==> src/rtl/judge_pkg.sv <==
// Shared types for the answer judge: FSM states, verdict codes and
// a helper for the winner-index width.
package judge_pkg;

  typedef enum logic [1:0] {
    IDLE,
    ARMED,
    DONE
  } state_t;

  localparam logic [1:0] RES_PEND = 2'b00;
  localparam logic [1:0] RES_OK   = 2'b01;
  localparam logic [1:0] RES_NG   = 2'b11;
  localparam logic [1:0] RES_TO   = 2'b10;

  function automatic int win_w(input int p);
    return (p > 1) ? $clog2(p) : 1;
  endfunction

endpackage

==> src/rtl/answer_judge_if.sv <==
// Question/answer bundle between a quiz host (master) and the judge (slave).
// Host drives Q_VALID/QUESTION/ANSWER/SUBMIT; judge returns RESULT/WINNER/WIN_VALID/BUSY.
interface answer_judge_if #(
  parameter int PLAYERS = 2,
  parameter int DIGITS  = 3,
  parameter int DIGIT_W = 4
);
  import judge_pkg::*;

  localparam int KW = DIGITS * DIGIT_W;
  localparam int WW = win_w(PLAYERS);

  logic                   Q_VALID;
  logic [2*KW-1:0]        QUESTION;
  logic [PLAYERS*KW-1:0]  ANSWER;
  logic [PLAYERS-1:0]     SUBMIT;
  logic [2*PLAYERS-1:0]   RESULT;
  logic [WW-1:0]          WINNER;
  logic                   WIN_VALID;
  logic                   BUSY;

  modport master (
    output Q_VALID, QUESTION, ANSWER, SUBMIT,
    input  RESULT, WINNER, WIN_VALID, BUSY
  );

  modport slave (
    input  Q_VALID, QUESTION, ANSWER, SUBMIT,
    output RESULT, WINNER, WIN_VALID, BUSY
  );

endinterface

==> src/rtl/answer_judge_cmp.sv <==
// One player's answer-vs-key equality compare.
// Ports: a (answer), b (key), eq (1 when all digits match).
module answer_cmp #(
  parameter int W = 12
) (
  input  logic [W-1:0] a,
  input  logic [W-1:0] b,
  output logic         eq
);

  assign eq = (a == b);

endmodule

==> src/rtl/answer_judge.sv <==
// Quiz round judge: latches a key, grades registered player answers,
// picks the lowest-index winner, tracks tries and a round timeout.
// Ports: CLK, RST_N (sync, active-low), bus (answer_judge_if.slave).
module answer_judge
  import judge_pkg::*;
#(
  parameter int PLAYERS     = 2,
  parameter int DIGITS      = 3,
  parameter int DIGIT_W     = 4,
  parameter int MAX_TRIES   = 3,
  parameter int TIMEOUT_CYC = 1000
) (
  input  logic         CLK,
  input  logic         RST_N,
  answer_judge_if.slave bus
);

  localparam int KW = DIGITS * DIGIT_W;
  localparam int WW = win_w(PLAYERS);
  localparam int CW = $clog2(MAX_TRIES + 1);
  localparam int TW = $clog2(TIMEOUT_CYC);

  state_t                state;
  logic [KW-1:0]         key;
  logic [TW-1:0]         timer;
  logic [CW-1:0]         tries   [PLAYERS];
  logic [CW-1:0]         tries_n [PLAYERS];
  logic [PLAYERS-1:0]    sub_q;
  logic [PLAYERS*KW-1:0] ans_q;

  logic [PLAYERS-1:0]    match;
  logic [PLAYERS-1:0]    vld;
  logic [PLAYERS-1:0]    hit;
  logic                  win_any;
  logic [WW-1:0]         win_idx;
  logic                  timeout;
  logic                  all_out;
  logic                  leave;
  logic                  load;

  logic [2*PLAYERS-1:0]  result;
  logic [WW-1:0]         winner;
  logic                  win_valid;
  logic                  busy;

  logic [KW-1:0]         q_key;
  logic                  unused_q_hi;

  assign q_key       = bus.QUESTION[KW-1:0];
  assign unused_q_hi = ^bus.QUESTION[2*KW-1:KW];

  for (genvar g = 0; g < PLAYERS; g++) begin : g_cmp
    answer_cmp #(
      .W(KW)
    ) u_cmp (
      .a (ans_q[g*KW +: KW]),
      .b (key),
      .eq(match[g])
    );
  end

  assign load    = bus.Q_VALID && (q_key != '0)
                && (state != ARMED);
  assign timeout = (timer == TW'(TIMEOUT_CYC - 1));

  always_comb begin
    vld     = '0;
    win_idx = '0;
    all_out = 1'b1;
    for (int p = 0; p < PLAYERS; p++) begin
      vld[p]     = sub_q[p] && (tries[p] != '0);
      tries_n[p] = tries[p];
      if (vld[p] && !match[p])
        tries_n[p] = tries[p] - CW'(1);
      if (tries_n[p] != '0)
        all_out = 1'b0;
    end
    hit     = vld & match;
    win_any = |hit;
    // Descending scan so the lowest set index is the last write.
    for (int p = PLAYERS - 1; p >= 0; p--)
      if (hit[p])
        win_idx = WW'(p);
    leave = (state == ARMED)
         && (win_any || timeout || all_out);
  end

  always_ff @(posedge CLK) begin
    if (!RST_N) begin
      state     <= IDLE;
      key       <= '0;
      timer     <= '0;
      sub_q     <= '0;
      ans_q     <= '0;
      result    <= '0;
      winner    <= '0;
      win_valid <= 1'b0;
      busy      <= 1'b0;
      for (int p = 0; p < PLAYERS; p++)
        tries[p] <= '0;
    end else begin
      // Only capture submissions that a still-armed round can grade.
      sub_q <= (state == ARMED && !leave)
             ? bus.SUBMIT : '0;
      ans_q <= bus.ANSWER;
      unique case (state)
        IDLE, DONE: begin
          if (load) begin
            key       <= q_key;
            result    <= '0;
            win_valid <= 1'b0;
            timer     <= '0;
            busy      <= 1'b1;
            state     <= ARMED;
            for (int p = 0; p < PLAYERS; p++)
              tries[p] <= CW'(MAX_TRIES);
          end
        end
        ARMED: begin
          timer <= timer + TW'(1);
          if (win_any) begin
            result[2*win_idx +: 2] <= RES_OK;
            winner    <= win_idx;
            win_valid <= 1'b1;
            busy      <= 1'b0;
            state     <= DONE;
          end else begin
            for (int p = 0; p < PLAYERS; p++) begin
              tries[p] <= tries_n[p];
              if (vld[p] && !match[p])
                result[2*p +: 2] <= RES_NG;
            end
            if (timeout) begin
              // No OK code can exist while armed.
              result <= {PLAYERS{RES_TO}};
              busy   <= 1'b0;
              state  <= DONE;
            end else if (all_out) begin
              busy  <= 1'b0;
              state <= DONE;
            end
          end
        end
        default: state <= IDLE;
      endcase
    end
  end

  assign bus.RESULT    = result;
  assign bus.WINNER    = winner;
  assign bus.WIN_VALID = win_valid;
  assign bus.BUSY      = busy;

endmodule

==> src/flat_wrapper.sv <==
// flat-port wrapper written by rule: the top's interface ports become plain ports
module answer_judge_flat import judge_pkg::*;
#(
  parameter int PLAYERS     = 2,
  parameter int DIGITS      = 3,
  parameter int DIGIT_W     = 4,
  parameter int MAX_TRIES   = 3,
  parameter int TIMEOUT_CYC = 1000
)
  (CLK, RST_N, bus_Q_VALID, bus_QUESTION, bus_ANSWER, bus_SUBMIT, bus_RESULT, bus_WINNER, bus_WIN_VALID, bus_BUSY);
  answer_judge_if #(.PLAYERS(PLAYERS), .DIGITS(DIGITS), .DIGIT_W(DIGIT_W)) bus_i ();
  input  logic CLK;
  input  logic RST_N;
  input wire logic [$bits(bus_i.Q_VALID)-1:0] bus_Q_VALID;
  input wire logic [$bits(bus_i.QUESTION)-1:0] bus_QUESTION;
  input wire logic [$bits(bus_i.ANSWER)-1:0] bus_ANSWER;
  input wire logic [$bits(bus_i.SUBMIT)-1:0] bus_SUBMIT;
  output wire logic [$bits(bus_i.RESULT)-1:0] bus_RESULT;
  output wire logic [$bits(bus_i.WINNER)-1:0] bus_WINNER;
  output wire logic [$bits(bus_i.WIN_VALID)-1:0] bus_WIN_VALID;
  output wire logic [$bits(bus_i.BUSY)-1:0] bus_BUSY;
  assign bus_i.Q_VALID = bus_Q_VALID;
  assign bus_i.QUESTION = bus_QUESTION;
  assign bus_i.ANSWER = bus_ANSWER;
  assign bus_i.SUBMIT = bus_SUBMIT;
  assign bus_RESULT = bus_i.RESULT;
  assign bus_WINNER = bus_i.WINNER;
  assign bus_WIN_VALID = bus_i.WIN_VALID;
  assign bus_BUSY = bus_i.BUSY;
  answer_judge #(.PLAYERS(PLAYERS), .DIGITS(DIGITS), .DIGIT_W(DIGIT_W), .MAX_TRIES(MAX_TRIES), .TIMEOUT_CYC(TIMEOUT_CYC)) u_core (.CLK(CLK), .RST_N(RST_N), .bus(bus_i));
endmodule
==> config.mk <==
export PLATFORM = ihp-sg13g2
export DESIGN_NAME = answer_judge_flat
export DESIGN_NICKNAME = d
export VERILOG_FILES = /design/src/rtl/judge_pkg.sv /design/src/rtl/answer_judge_if.sv /design/src/rtl/answer_judge_cmp.sv /design/src/rtl/answer_judge.sv /design/src/flat_wrapper.sv
export SDC_FILE = /design/constraint.sdc
export NUM_CORES = 1
export LEC_CHECK = 0
export ABC_AREA = 1
export BUFFER_PORTS_ARGS = -buffer_cell sg13g2_buf_2
export CAP_MARGIN = 10
export CORE_MARGIN = 24
export CORE_UTILIZATION = 43
export CTS_CLUSTER_SIZE = 8
export DETAILED_ROUTE_END_ITERATION = 8
export PLACE_DENSITY = 0.65
export SLEW_MARGIN = 5
export SYNTH_ARGS = -nofsm -noshare
export SYNTH_HDL_FRONTEND = slang
export SYNTH_HIERARCHICAL = 1
export SYNTH_SLANG_ARGS = --single-unit
==> constraint.sdc <==
create_clock -name CLK -period 1.8 [get_ports CLK]
set_clock_uncertainty 0.15 [all_clocks]
set_input_delay 0.36 -clock CLK [delete_from_list [all_inputs] [get_ports CLK]]
set_output_delay 0.36 -clock CLK [all_outputs]
set_load 0.005 [all_outputs]
; ---- Word-level counts from Yosys, hierarchy flattened
; Memory sizes are Yosys's and may differ from the RTL's.
; Cells that the tools add are included.
[word_totals]
register_bits = 57
ramBits = 4
inputBits = 53
output_inout_bits = 7
wordCells = 105
mem_count = 1
[mem_list]
columns = memory, words, word_bits, rd, rd_clocked_by_memory_dff, write_ports, line_no
row1 = u_core.tries, 2, 2, 2, 0, 2, answer_judge.sv:26  ; logic [CW-1:0] tries [PLAYERS];
[classes]
add_sub_neg = 4
n_eq_ne = 11
shifts = 2
mux = 41
n_bitwise = 5
n_reduce_logical = 31
[op_table]
columns = operator, n
row1 = negation 2 -> 34 bit, 1
row2 = variable shift 2 x 34 -> 4 bit (first input constant), 1
row3 = indexed part select 2 x 34 -> 4 bit (first input constant), 1
row4 = == test 12 bit, 2
row5 = 2-to-1 mux 2 bit, 12
row6 = case mux 10 bit (2 select lines), 1
row7 = 2-to-1 mux 1 bit, 19
row8 = 2-to-1 mux 4 bit, 3
row9 = AND reduction 3 bit, 4
row10 = nonzero test 12 bit, 1
row11 = adder 10 x 1 -> 10 bit (second input constant), 1
row12 = == test 10 bit (second input constant), 1
row13 = 2-to-1 mux 10 bit, 1
row14 = AND reduction 2 bit, 5
row15 = nonzero test 2 bit, 5
row16 = logical AND 1 bit, 8
row17 = != test 4 x 1 -> 1 bit (second input constant), 2
row18 = case mux 4 bit (2 select lines), 1
row19 = != test 2 x 1 -> 1 bit (second input constant), 3
row20 = bitwise mux 4 bit, 1
row21 = != test 4 x 2 -> 1 bit (second input constant), 1
row22 = OR 1 bit, 4
row23 = case mux 1 bit (2 select lines), 2
row24 = case mux 2 bit (2 select lines), 1
row25 = 8 further kinds, 13

; ---- Longest topological paths before layout
; Gate-level depths: netlist of run 1.
[logic_depth]
ltp_word = 12
depth_mapped = 14
depth_no_buf = 14

; ---- Modules after synthesis
; Netlist of run 1, hierarchy kept.
[modules_own_cells]
columns = module, instances, cells_each, area_each_um2, seq_area_each_um2
row1 = answer_judge, 1, 312, 4993.2, 2988.3
row2 = answer_cmp, 2, 23, 259.5, 0.0

; ---- Worst setup path before layout of run 1
; Ideal clock, no wire load.
[synth_timing]
path_kind = register to register
from = register u_core.key[1]
to = register u_core.result[0], in the netlist u_core/bus.RESULT[0]
setup_time_ns = 0.123
arrival_time_ns = 1.070
required_ns = 1.527
path_slack_ns = 0.457
path_stages_with_launch = 14
n_path_buf = 0
period_less_slack_ns = 1.343
path_cell_list = dfrbpq_1 > xnor2_1 > nand2_1 > nor2_1 > nand2_1 > nor2b_2 > inv_1 > nor3_1 > nor2_2 > nand2_1 > nand2_1 > nand2_1 > nand2_1 > a21oi_1
[synth_between]
elab_cells_between_ends = 16
classes_between = add/sub (1) / eq/ne (3) / shift (2) / mux (5) / bitwise (1) / reduce/logical (4)
[synth_lines]
columns = element, line_no
row1 = from (decl), answer_judge.sv:24  ; logic [KW-1:0] key;
row2 = from (signal assigned), answer_judge.sv:109  ; key <= q_key;
row3 = == test 12 bit *, answer_judge_cmp.sv:11  ; assign eq = (a == b);
row4 = via u_core.match[0], answer_judge.sv:31  ; logic [PLAYERS-1:0] match;
row5 = AND 2 bit, answer_judge.sv:78  ; hit = vld & match;
row6 = 2-to-1 mux 1 bit, answer_judge.sv:82  ; if (hit[p])
row7 = negation 2 -> 34 bit, answer_judge.sv:122  ; result[2*win_idx +: 2] <= RES_OK;
row8 = indexed part select 2 x 34 -> 4 bit or variable shift 2 x 34 -> 4 bit (tied branches), answer_judge.sv:122
row9 = bitwise mux 4 bit, answer_judge.sv:122
row10 = 2-to-1 mux 4 bit, answer_judge.sv:121  ; if (win_any) begin
row11 = case mux 4 bit (2 select lines), answer_judge.sv:106  ; unique case (state)
row12 = to (signal assigned), answer_judge.sv:135  ; result <= {PLAYERS{RES_TO}};
row13 = to (decl), answer_judge.sv:41  ; logic [2*PLAYERS-1:0] result;
; Mark *: on every way through the listed nets, which the timed path passes. The rest lies on a longest branch.
; A chain may end at the register's enable or synchronous reset.

; ---- Worst setup path after layout of run 1
[layout_timing]
from = register u_core.key[6]
to = register u_core.result[1], in the netlist u_core/bus.RESULT[1]
[layout_between]
elab_chain_len = 9
elab_cells_between_ends = 16
classes_between = add/sub (1) / eq/ne (3) / shift (2) / mux (5) / bitwise (1) / reduce/logical (4)
[layout_rtl]
columns = element, line_no
row1 = == test 12 bit *, answer_judge_cmp.sv:11
row2 = via u_core.match[1], answer_judge.sv:31
row3 = AND 2 bit *, answer_judge.sv:78
row4 = 2-to-1 mux 1 bit (2 in a row), answer_judge.sv:82
row5 = negation 2 -> 34 bit, answer_judge.sv:122
row6 = indexed part select 2 x 34 -> 4 bit or variable shift 2 x 34 -> 4 bit (tied branches), answer_judge.sv:122
row7 = bitwise mux 4 bit, answer_judge.sv:122
row8 = 2-to-1 mux 4 bit, answer_judge.sv:121
row9 = case mux 4 bit (2 select lines), answer_judge.sv:106
; Marked as above.

==> impl_metrics.tcl, run 1 <==
set metrics [dict create \
    port_buffers 47 \
    slew_headroom 0.904 \
    ys.warnings.count 6 \
    clkTransAtPathRegs_ns 0.03 \
    ys_ff_latch 61 \
    wl_metal2_um 5230 \
    crit_arrival_ns 1.65 \
    dieHeight_um 161 \
    min_path_type "in2reg" \
    synth_top_area_frac 0.542 \
    drt-pass1-iter-count 4 \
    fin_tns_setup_ns 0 \
    crit_path_end_kind "register" \
    max_freq_mhz 627 \
    slowest_delay_ns 0.21 \
    routed_wl_um 8970 \
    setup.worst_path.start "u_core/key[6]" \
    dpl_cell_area_sq_mm 0.00636 \
    ys_top_cells_by_area "dfrbpq_1, nand2_1, xnor2_1" \
    grt_overflow 0 \
    ys_seq_area_frac 0.542 \
    vias_per_cell 4.65 \
    final_area_sq_mm 0.00690 \
    synthCells 358 \
    fin_crit_sh 0.887 \
    syn_area_sq_mm 0.00551 \
    drt-initial-drc-count 100 \
    hpwl_um 7190 \
    drv_fanout 1 \
    grt_pass1_wl_um 14600 \
    cts_root_buffer "buf_4" \
    areaGrowthSynthToFinish_pct 25.2 \
    wire_per_inst_um 18.0 \
    p_leak_nw 371 \
    synth_xor_area_frac 0.0632 \
    crit_family "simple AND/OR/NAND/NOR gates" \
    cp_cell_sequence "xnor2_1, nand2_1, nor2_1, nand2_1, nor2b_2, nand3_1, nor2b_2, nand3_1, nand3_1, nand2b_1, nand2_1" \
    critPathKind "reg2reg" \
    fillers 714 \
    grt_pass1_vias 2401 \
    violations "max-fanout violations" \
    coreArea_sq_mm 0.0124 \
    cp_slowest_cell "dfrbpq_1" \
    cp.required_ns 1.86 \
    vias 2318 \
    cp_max_fo 4 \
    clk_latency_ns 0.33 \
    synth_mux_area_frac 0 \
    holdWs_ns 0.0209 \
    hold_violations 0 \
    max-vdd-ir-drop_mv 5.79 \
    htree_levels 4 \
    antennaDiodeCount 0 \
    hold_path.startpoint "bus_ANSWER[15]" \
    p_total_mw 3.30 \
    fin_nets 550 \
    worst_slew_pin_slew_ns 0.241 \
    die_area_sq_mm 0.0260 \
    yosysTopAreaCell "dfrbpq_1" \
    grtUsageTotal 0.0505 \
    cts_buffers 17 \
    rsz0062_at_grt "no" \
    grt_max_degree 17 \
    ant_nets 0 \
    yosys-top-cells-count "nand2_1, dfrbpq_1, inv_1" \
    fp-row-count 29 \
    fin_crit_ns 1.60 \
    cts_tree "built" \
    gp_congestion 0.476 \
    synth_cell_types 22 \
    start_kind "register" \
    avgSynthCellArea_sq_um 15.4 \
    pin_count 60 \
    route.metal3.wl_um 3600 \
    drive_above_1_share 0.175 \
    start_util 0.446 \
    maxCapViolCount 0 \
    die_w_um 161 \
    clock_sinks 61 \
    status "complete, but fails checks" \
    synthFlopType "dfrbpq_1" \
    crit_buf_inv 0 \
    finalSetupViolations 0 \
    synth_comb_area_leader "simple AND/OR/NAND/NOR gates" \
    antenna_found_initial 0 \
    synth.most_common_cell "nand2_1" \
    slew_violations 0 \
    synth-simple-area-share 0.258 \
    metal4WireLength_um 141 \
    r2r_start "u_core/key[6]" \
    p_per_area_mw_per_mm2 478 \
    synth-compound-area-share 0.0612 \
    drc_errors 0 \
    clock_tree.buffer_depth 2 \
    taps 0 \
]
-- area by class of cell --
cell class                      count  area (sq um)  area share
Sequential cell                    61          2990       0.433
Clock inverter                      3          16.3     0.00237
Timing Repair Buffer               68           651      0.0943
Inverter                           54           298      0.0431
Clock buffer                       17           392      0.0568
Multi-Input combinational cell    234          2120       0.306
Tie cell                           61           443      0.0641
-- cells by family after synthesis --
logic type      Yosys count
flops                    61
buf+inv                  62
simple gates            173
compound gates           37
other cells               1
xor+xnor                 24
-- registers in the layout, indices dropped and copies added, names as in the netlist --
register / count
u_core/ans_q: 24
u_core/bus.WIN_VALID: 1
u_core/bus.WINNER: 1
u_core/sub_q: 2
u_core/timer: 10
u_core/key: 12
u_core/state: 2
u_core/bus.BUSY: 1
u_core/tries: 4
u_core/bus.RESULT: 4
-- worst reg2reg max path: cells and delay by family (launching register included) --
family | cells | stage delay (ns)
xor+xnor | 1 | 0.10
flops | 1 | 0.21
simple gates | 10 | 1.02
-- report_power, final --
group / switching (mW) / internal [mW]
clock: 0.378 / 0.673
combinational: 0.156 / 0.125
sequential: 0.0365 / 1.93
total: 0.571 / 2.73
-- final timing paths --
kind                                        endpoint  cells past startpoint  slack [ns]
worst min register to register  u_core/bus.RESULT[0]                      2        0.14
worst min-delay path                u_core/ans_q[15]                      3        0.02
worst max-delay path            u_core/bus.RESULT[1]                     11        0.20
worst max register to register  u_core/bus.RESULT[1]                     11        0.20
-- per-layer routing --
layer,track usage,share of wire,vias up
Metal1,-,-,1365
Metal2,0.131,0.58,933
Metal4,0,0.016,0
Metal5,0,0,-
Metal3,0.0766,0.40,20
-- through the flow --
step            util  instances  worst slack, ns
3_5_place_dp   0.514        470            0.187
5_1_grt        0.558        498          0.00224
6_report       0.558        498            0.204
2_1_floorplan      -        418            0.457
4_1_cts        0.547        490            0.147
3_3_place_gp   0.514        470            0.208
-- cells in the final DEF, fill, tap and decap left out --
cell           Yosys  final
tiehi              1     61
buf_1              3     13
nor2_2            11     11
nand3b_1           1      1
nor3_2             0      1
dfrbpq_1          61     61
a21oi_1           18     18
and2_1             2      2
inv_1             52     55
nor2b_1           11     11
inv_2              2      2
nand2_2            5      5
nand2_1           89     89
nor2b_2            4      4
xnor2_1           24     24
buf_8              3     16
buf_4              0      1
nand2b_1           4      4
a22oi_1            1      1
nor3_1             3      2
nand3_1           25     25
dlygate4sd3_1      0      8
nor2_1            18     18
o21ai_1           18     18
buf_2              2     47
-- repair_timing --
item / CTS / global route
endpoints found under the hold margin: 0 / 8
setup buffers: 0 / 0
hold buffers: 0 / 8
gates resized for setup: 0 / 1
endpoints found under the setup margin: 0 / 1
No activity file was read; power rests on OpenSTA's default activity.
==> run 2: changes to the inputs <==
Settings changed: BUFFER_PORTS_ARGS -buffer_cell sg13g2_buf_2 to -buffer_cell sg13g2_buf_4.
==> run 2 against run 1 <==
Net effect:
- the run still ends with max-fanout violations unresolved
- routed wire length grew 1.1%
- sequential cell count stayed put
- cell area increased by 5.9%
- sequential power about the same
- critical path depth rose by 1
- via count is 0.22% lower
- clock power hardly changed
- non-clock buffer count grew 7
- combinational power grew 14%
- maximum frequency fell by 2.2%
- clock-buffer cell count is the same
- die area is the same
- critical endpoint is now u_core/bus.RESULT[0]
==> impl_metrics.tcl, run 2 (synthesis gave the netlist of run 1 again) <==
set metrics [dict create \
    cts_root_buffer "buf_4" \
    clk_latency_ns 0.33 \
    slew_violations 0 \
    fp-row-count 29 \
    crit_path_end_kind "register" \
    pin_count 60 \
    status "complete, but fails checks" \
    r2r_start "u_core/key[6]" \
    slew_headroom 0.924 \
    clkTransAtPathRegs_ns 0.03 \
    cp_slowest_cell "dfrbpq_1" \
    cp.required_ns 1.85 \
    path_common_cell "nand2_1" \
    violations "max-fanout violations" \
    critPathKind "reg2reg" \
    max-vdd-ir-drop_mv 5.89 \
    grt_overflow 0 \
    die_area_sq_mm 0.0260 \
    ant_nets 0 \
    fin_crit_sh 0.906 \
    coreArea_sq_mm 0.0124 \
    gp_congestion 0.476 \
    largest_register "u_core/ans_q" \
    rr_worst_depth 12 \
    fin_crit_ns 1.63 \
    maxCapViolCount 0 \
    die_w_um 161 \
    wire_per_inst_um 18.0 \
    cp_max_fo 3 \
    min_path_type "in2reg" \
    drive_above_1_share 0.184 \
    hold_depth 3 \
    taps 0 \
    place_ws_ns 0.147 \
    antenna_found_initial 0 \
    fin_nets 557 \
    dieHeight_um 161 \
    regToRegSetupSlack_ns 0.17 \
    clock_tree.buffer_depth 2 \
    final_cell_mix "nand2_1, dfrbpq_1, tiehi, inv_1, buf_4" \
    postCtsSetupRepairBufs 0 \
    start_util 0.446 \
    start_kind "register" \
    largest_register_ffs 24 \
    reg2reg_to "u_core/bus.RESULT[0]" \
    hold_violations 0 \
    setup_ws_ns 0.169 \
    grtUsageTotal 0.0518 \
    grt_max_degree 17 \
    max_freq_mhz 613 \
    finalSetupViolations 0 \
    fin_tns_setup_ns 0 \
    routed_wl_um 9070 \
    hold-path-endpoint "u_core/ans_q[9]" \
    port_buffers 47 \
    drc_errors 0 \
    cts_buffers 17 \
    grt_pass1_wl_um 14800 \
    stdcell_count 505 \
    rsz0062_at_grt "no" \
    htree_levels 4 \
    areaGrowthSynthToFinish_pct 32.6 \
    layout_commonest_cell "nand2_1" \
    clock_sinks 61 \
    drt-pass1-iter-count 4 \
    slowest_delay_ns 0.21 \
    vias_per_cell 4.58 \
    worst_slew_pin_slew_ns 0.190 \
    cp_cell_sequence "xnor2_1, nand2_1, nor2_1, nand2_1, nor2b_2, nand3_1, nor2_2, nand2_1, nor2b_1, nand2_1, nand2_1, a21oi_1" \
    largestRegisters "u_core/ans_q x24, u_core/key x12, u_core/timer x10" \
    antennaDiodeCount 0 \
    drt-initial-drc-count 66 \
    cts_tree "built" \
    p_per_area_mw_per_mm2 456 \
    holdWs_ns 0.0236 \
    drv_fanout 1 \
    vias 2313 \
    hold_path.startpoint "bus_ANSWER[9]" \
    p_leak_nw 356 \
    grt_pass1_vias 2440 \
    hpwl_um 7310 \
    post-place-cells 469 \
    fillers 695 \
    crit_arrival_ns 1.69 \
]
==> run 2: cell types whose count changed in the layout (fill, tap and decap cells not counted), sizes merged <==
cell and change:
buf -1, dlygate4sd3 +8
==> run 2: per-stage QoR <==
stage	instance area [sq um]	power, mW	utilization
global placement	6630	2.28	0.536
finish	7310	3.33	0.591
CTS	7040	3.35	0.569
detailed placement	6630	2.28	0.536
global route	7310	3.48	0.591
floorplan	5950	2.17	-
==> run 2: power breakdown <==
part	total, mW	internal, mW	switching (mW)
clock network	1.05	0.673	0.372
registers	1.97	1.93	0.0363
logic	0.320	0.161	0.158
total	3.33	2.77	0.567
==> run 2: cell type report <==
| class | instances | area (sq um) | area share |
|---|---|---|---|
| Clock buffer | 17 | 392 | 0.0536 |
| Clock inverter | 3 | 16.3 | 0.00223 |
| Inverter | 54 | 298 | 0.0407 |
| Multi-Input combinational cell | 234 | 2120 | 0.289 |
| Sequential cell | 61 | 2990 | 0.409 |
| Tie cell | 61 | 443 | 0.0606 |
| Timing Repair Buffer | 75 | 1060 | 0.144 |
==> run 2: worst max path at each step <==
stage | from | endpoint | slack, ns
after floorplan | u_core/key[1] | u_core/bus.RESULT[0] | 0.46
after global placement | u_core/key[5] | u_core/bus.RESULT[0] | 0.19
after detailed placement | u_core/key[5] | u_core/bus.RESULT[0] | 0.15
after CTS | u_core/key[5] | u_core/bus.RESULT[0] | 0.14
after global routing | u_core/key[6] | u_core/state[1] | 0.02
final | u_core/key[6] | u_core/bus.RESULT[0] | 0.17
==> run 2: worst max-delay path: cells and delay by family, from the launching register on <==
| family | cells | cell delay, ns |
|---|---|---|
| flip-flops | 1 | 0.21 |
| AO/OA/AOI/OAI | 1 | 0.07 |
| XOR/XNOR | 1 | 0.10 |
| AND/OR/NAND/NOR | 10 | 0.96 |
==> run 2: what timing repair did <==
action,4_1_cts,5_1_grt
setup endpoints to repair,0,2
resized for setup,0,1
hold endpoints to repair,0,16
hold buffers,0,16
==> run 2: metal layers <==
layer,GRT usage,vias to the layer above,routed length [um]
Metal5,0,-,0
Metal1,-,1375,-
Metal2,0.135,934,5380
Metal3,0.0787,4,3670
Metal4,0,0,13
==> run 3: changes to the inputs <==
Settings changed: CORE_UTILIZATION 43 to 42, PLACE_DENSITY 0.65 to default, REMOVE_ABC_BUFFERS from default to 1.
==> run 3 against run 2 <==
Net effect:
- the run still ends with max-fanout violations unresolved
- sequential cell count unchanged
- hold slack worse by 0.0028 ns
- maximum frequency up 4.0%
- first-iteration DRC count is 79% higher
- register-to-register slack improved by 0.06 ns
- utilization fell by 2.3 points
- largest power group unchanged
==> impl_metrics.tcl, run 3 (synthesis gave the netlist of run 1 again) <==
set metrics [dict create \
    min_path_type "in2reg" \
    drc_errors 0 \
    crit_arrival_ns 1.62 \
    largest_register "u_core/ans_q" \
    holdWs_ns 0.0207 \
    drt-pass1-iter-count 4 \
    hold-path-endpoint "u_core/ans_q[0]" \
    hold_depth 3 \
    taps 0 \
    drt-initial-drc-count 118 \
    dpl_cell_area_sq_mm 0.00662 \
    post-place-cells 469 \
    grt_pass1_wl_um 14900 \
    largestRegisters "u_core/ans_q x24, u_core/key x12, u_core/timer x10" \
    crit_family "simple AND/OR/NAND/NOR gates" \
    max-vdd-ir-drop_mv 7.29 \
    vias_per_cell 4.69 \
    worst_slew_pin_slew_ns 0.210 \
    critPathKind "reg2reg" \
    vias 2320 \
    start_util 0.440 \
    die_area_sq_mm 0.0264 \
    htree_levels 4 \
    maxCapViolCount 0 \
    finalSetupViolations 0 \
    clkTransAtPathRegs_ns 0.03 \
    r2r_start "u_core/key[4]" \
    coreArea_sq_mm 0.0125 \
    max_freq_mhz 637 \
    violations "max-fanout violations" \
    fin_crit_ns 1.57 \
    wire_per_inst_um 18.1 \
    slew_violations 0 \
    ant_nets 0 \
    antenna_found_initial 0 \
    fin_tns_setup_ns 0 \
    fin_nets 547 \
    hold_violations 0 \
    crit_path_end_kind "register" \
    start_kind "register" \
    wl_metal2_um 5170 \
    fp-row-count 29 \
    regToRegSetupSlack_ns 0.23 \
    cp_max_fo 4 \
    grtUsageTotal 0.0513 \
    port_buffers 47 \
    layout_commonest_cell "nand2_1" \
    hpwl_um 7190 \
    routed_wl_um 8950 \
    drive_above_1_share 0.180 \
    stdcell_count 495 \
    cts_root_buffer "buf_4" \
    slew_headroom 0.916 \
    p_leak_nw 371 \
    gp_congestion 0.488 \
    path_common_cell "nand2_1" \
    cp_cell_sequence "xnor2_1, nand2_1, nor2_1, nand2_1, nor2b_2, inv_1, nor3_2, nor2_2, nand2_1, nand2_1, nand2_1, nand2_1, a21oi_1" \
    largest_register_ffs 24 \
    clk_latency_ns 0.33 \
    cp.required_ns 1.85 \
    cts_buffers 17 \
    drv_fanout 1 \
    clock_sinks 61 \
    slowest_delay_ns 0.21 \
    final_cell_mix "nand2_1, dfrbpq_1, tiehi, inv_1, buf_4" \
    cp_slowest_cell "dfrbpq_1" \
    pin_count 60 \
    die_w_um 163 \
    dieHeight_um 163 \
    reg2reg_to "u_core/bus.RESULT[0]" \
    fin_crit_sh 0.872 \
    p_total_mw 3.31 \
    cts_tree "built" \
    hold_path.startpoint "bus_ANSWER[0]" \
    grt_pass1_vias 2474 \
    grt_max_degree 17 \
    antennaDiodeCount 0 \
    p_per_area_mw_per_mm2 465 \
    crit_buf_inv 1 \
    final_area_sq_mm 0.00711 \
    status "complete, but fails checks" \
    rr_worst_depth 13 \
    clock_tree.buffer_depth 2 \
    metal4WireLength_um 40 \
    route.metal3.wl_um 3740 \
    areaGrowthSynthToFinish_pct 29.0 \
    grt_overflow 0 \
]
run 3: cell count changes in the layout (fill, tap and decap cells not counted), sizes merged:
cell | before | now
buf | 76 | 79
dlygate4sd3 | 16 | 3
run 3: worst max-delay path by stage:
stage / start / endpoint / slack (ns) / depth (start not counted)
detailed placement: u_core/key[4] / u_core/bus.RESULT[0] / 0.11 / 13
floorplan: bus_QUESTION[9] / u_core/tries[0][0] / 0.35 / 7
CTS: u_core/key[4] / u_core/bus.RESULT[0] / 0.09 / 13
global route: u_core/key[4] / u_core/bus.RESULT[0] / -0.005 / 13
global placement: u_core/key[9] / u_core/bus.RESULT[0] / 0.16 / 13
finish: u_core/key[4] / u_core/bus.RESULT[0] / 0.23 / 13
run 3: area by class of cell:
type                            count  area, sq um
Fill cell                         727         5410
Sequential cell                    61         2990
Multi-Input combinational cell    234         2120
Timing Repair Buffer               65          856
Tie cell                           61          443
Clock buffer                       17          392
Inverter                           54          298
Clock inverter                      3         16.3
run 3: through the flow:
step | utilization | setup WS, ns
6_report | 0.568 | 0.231
5_1_grt | 0.568 | -0.00542
4_1_cts | 0.561 | 0.0944
3_5_place_dp | 0.529 | 0.111
3_3_place_gp | 0.529 | 0.164
2_1_floorplan | - | 0.352
run 3: routing by layer:
layer / share of wire / track usage / vias up
Metal1: - / - / 1366
Metal2: 0.58 / 0.132 / 946
Metal3: 0.42 / 0.0787 / 8
Metal4: 0.0045 / 0 / 0
Metal5: 0 / 0 / -
run 3: repair_timing:
action                                  in CTS  in global routing
setup buffers                                0                  3
hold buffers                                 0                  3
endpoints found under the hold margin        0                  3
gates resized for setup                      0                  2
endpoints found under the setup margin       0                  5
run 3: power by group:
part | switching (mW) | internal [mW]
logic | 0.155 | 0.145
clock network | 0.368 | 0.673
registers | 0.0347 | 1.93
run 3: worst reg2reg max path, stage by stage (launching register included):
cell and delay [ns]:
dfrbpq_1 0.21, xnor2_1 0.11, nand2_1 0.07, nor2_1 0.10
nand2_1 0.10, nor2b_2 0.11, inv_1 0.07, nor3_2 0.13
nor2_2 0.06, nand2_1 0.06, nand2_1 0.10, nand2_1 0.06
nand2_1 0.05, a21oi_1 0.07
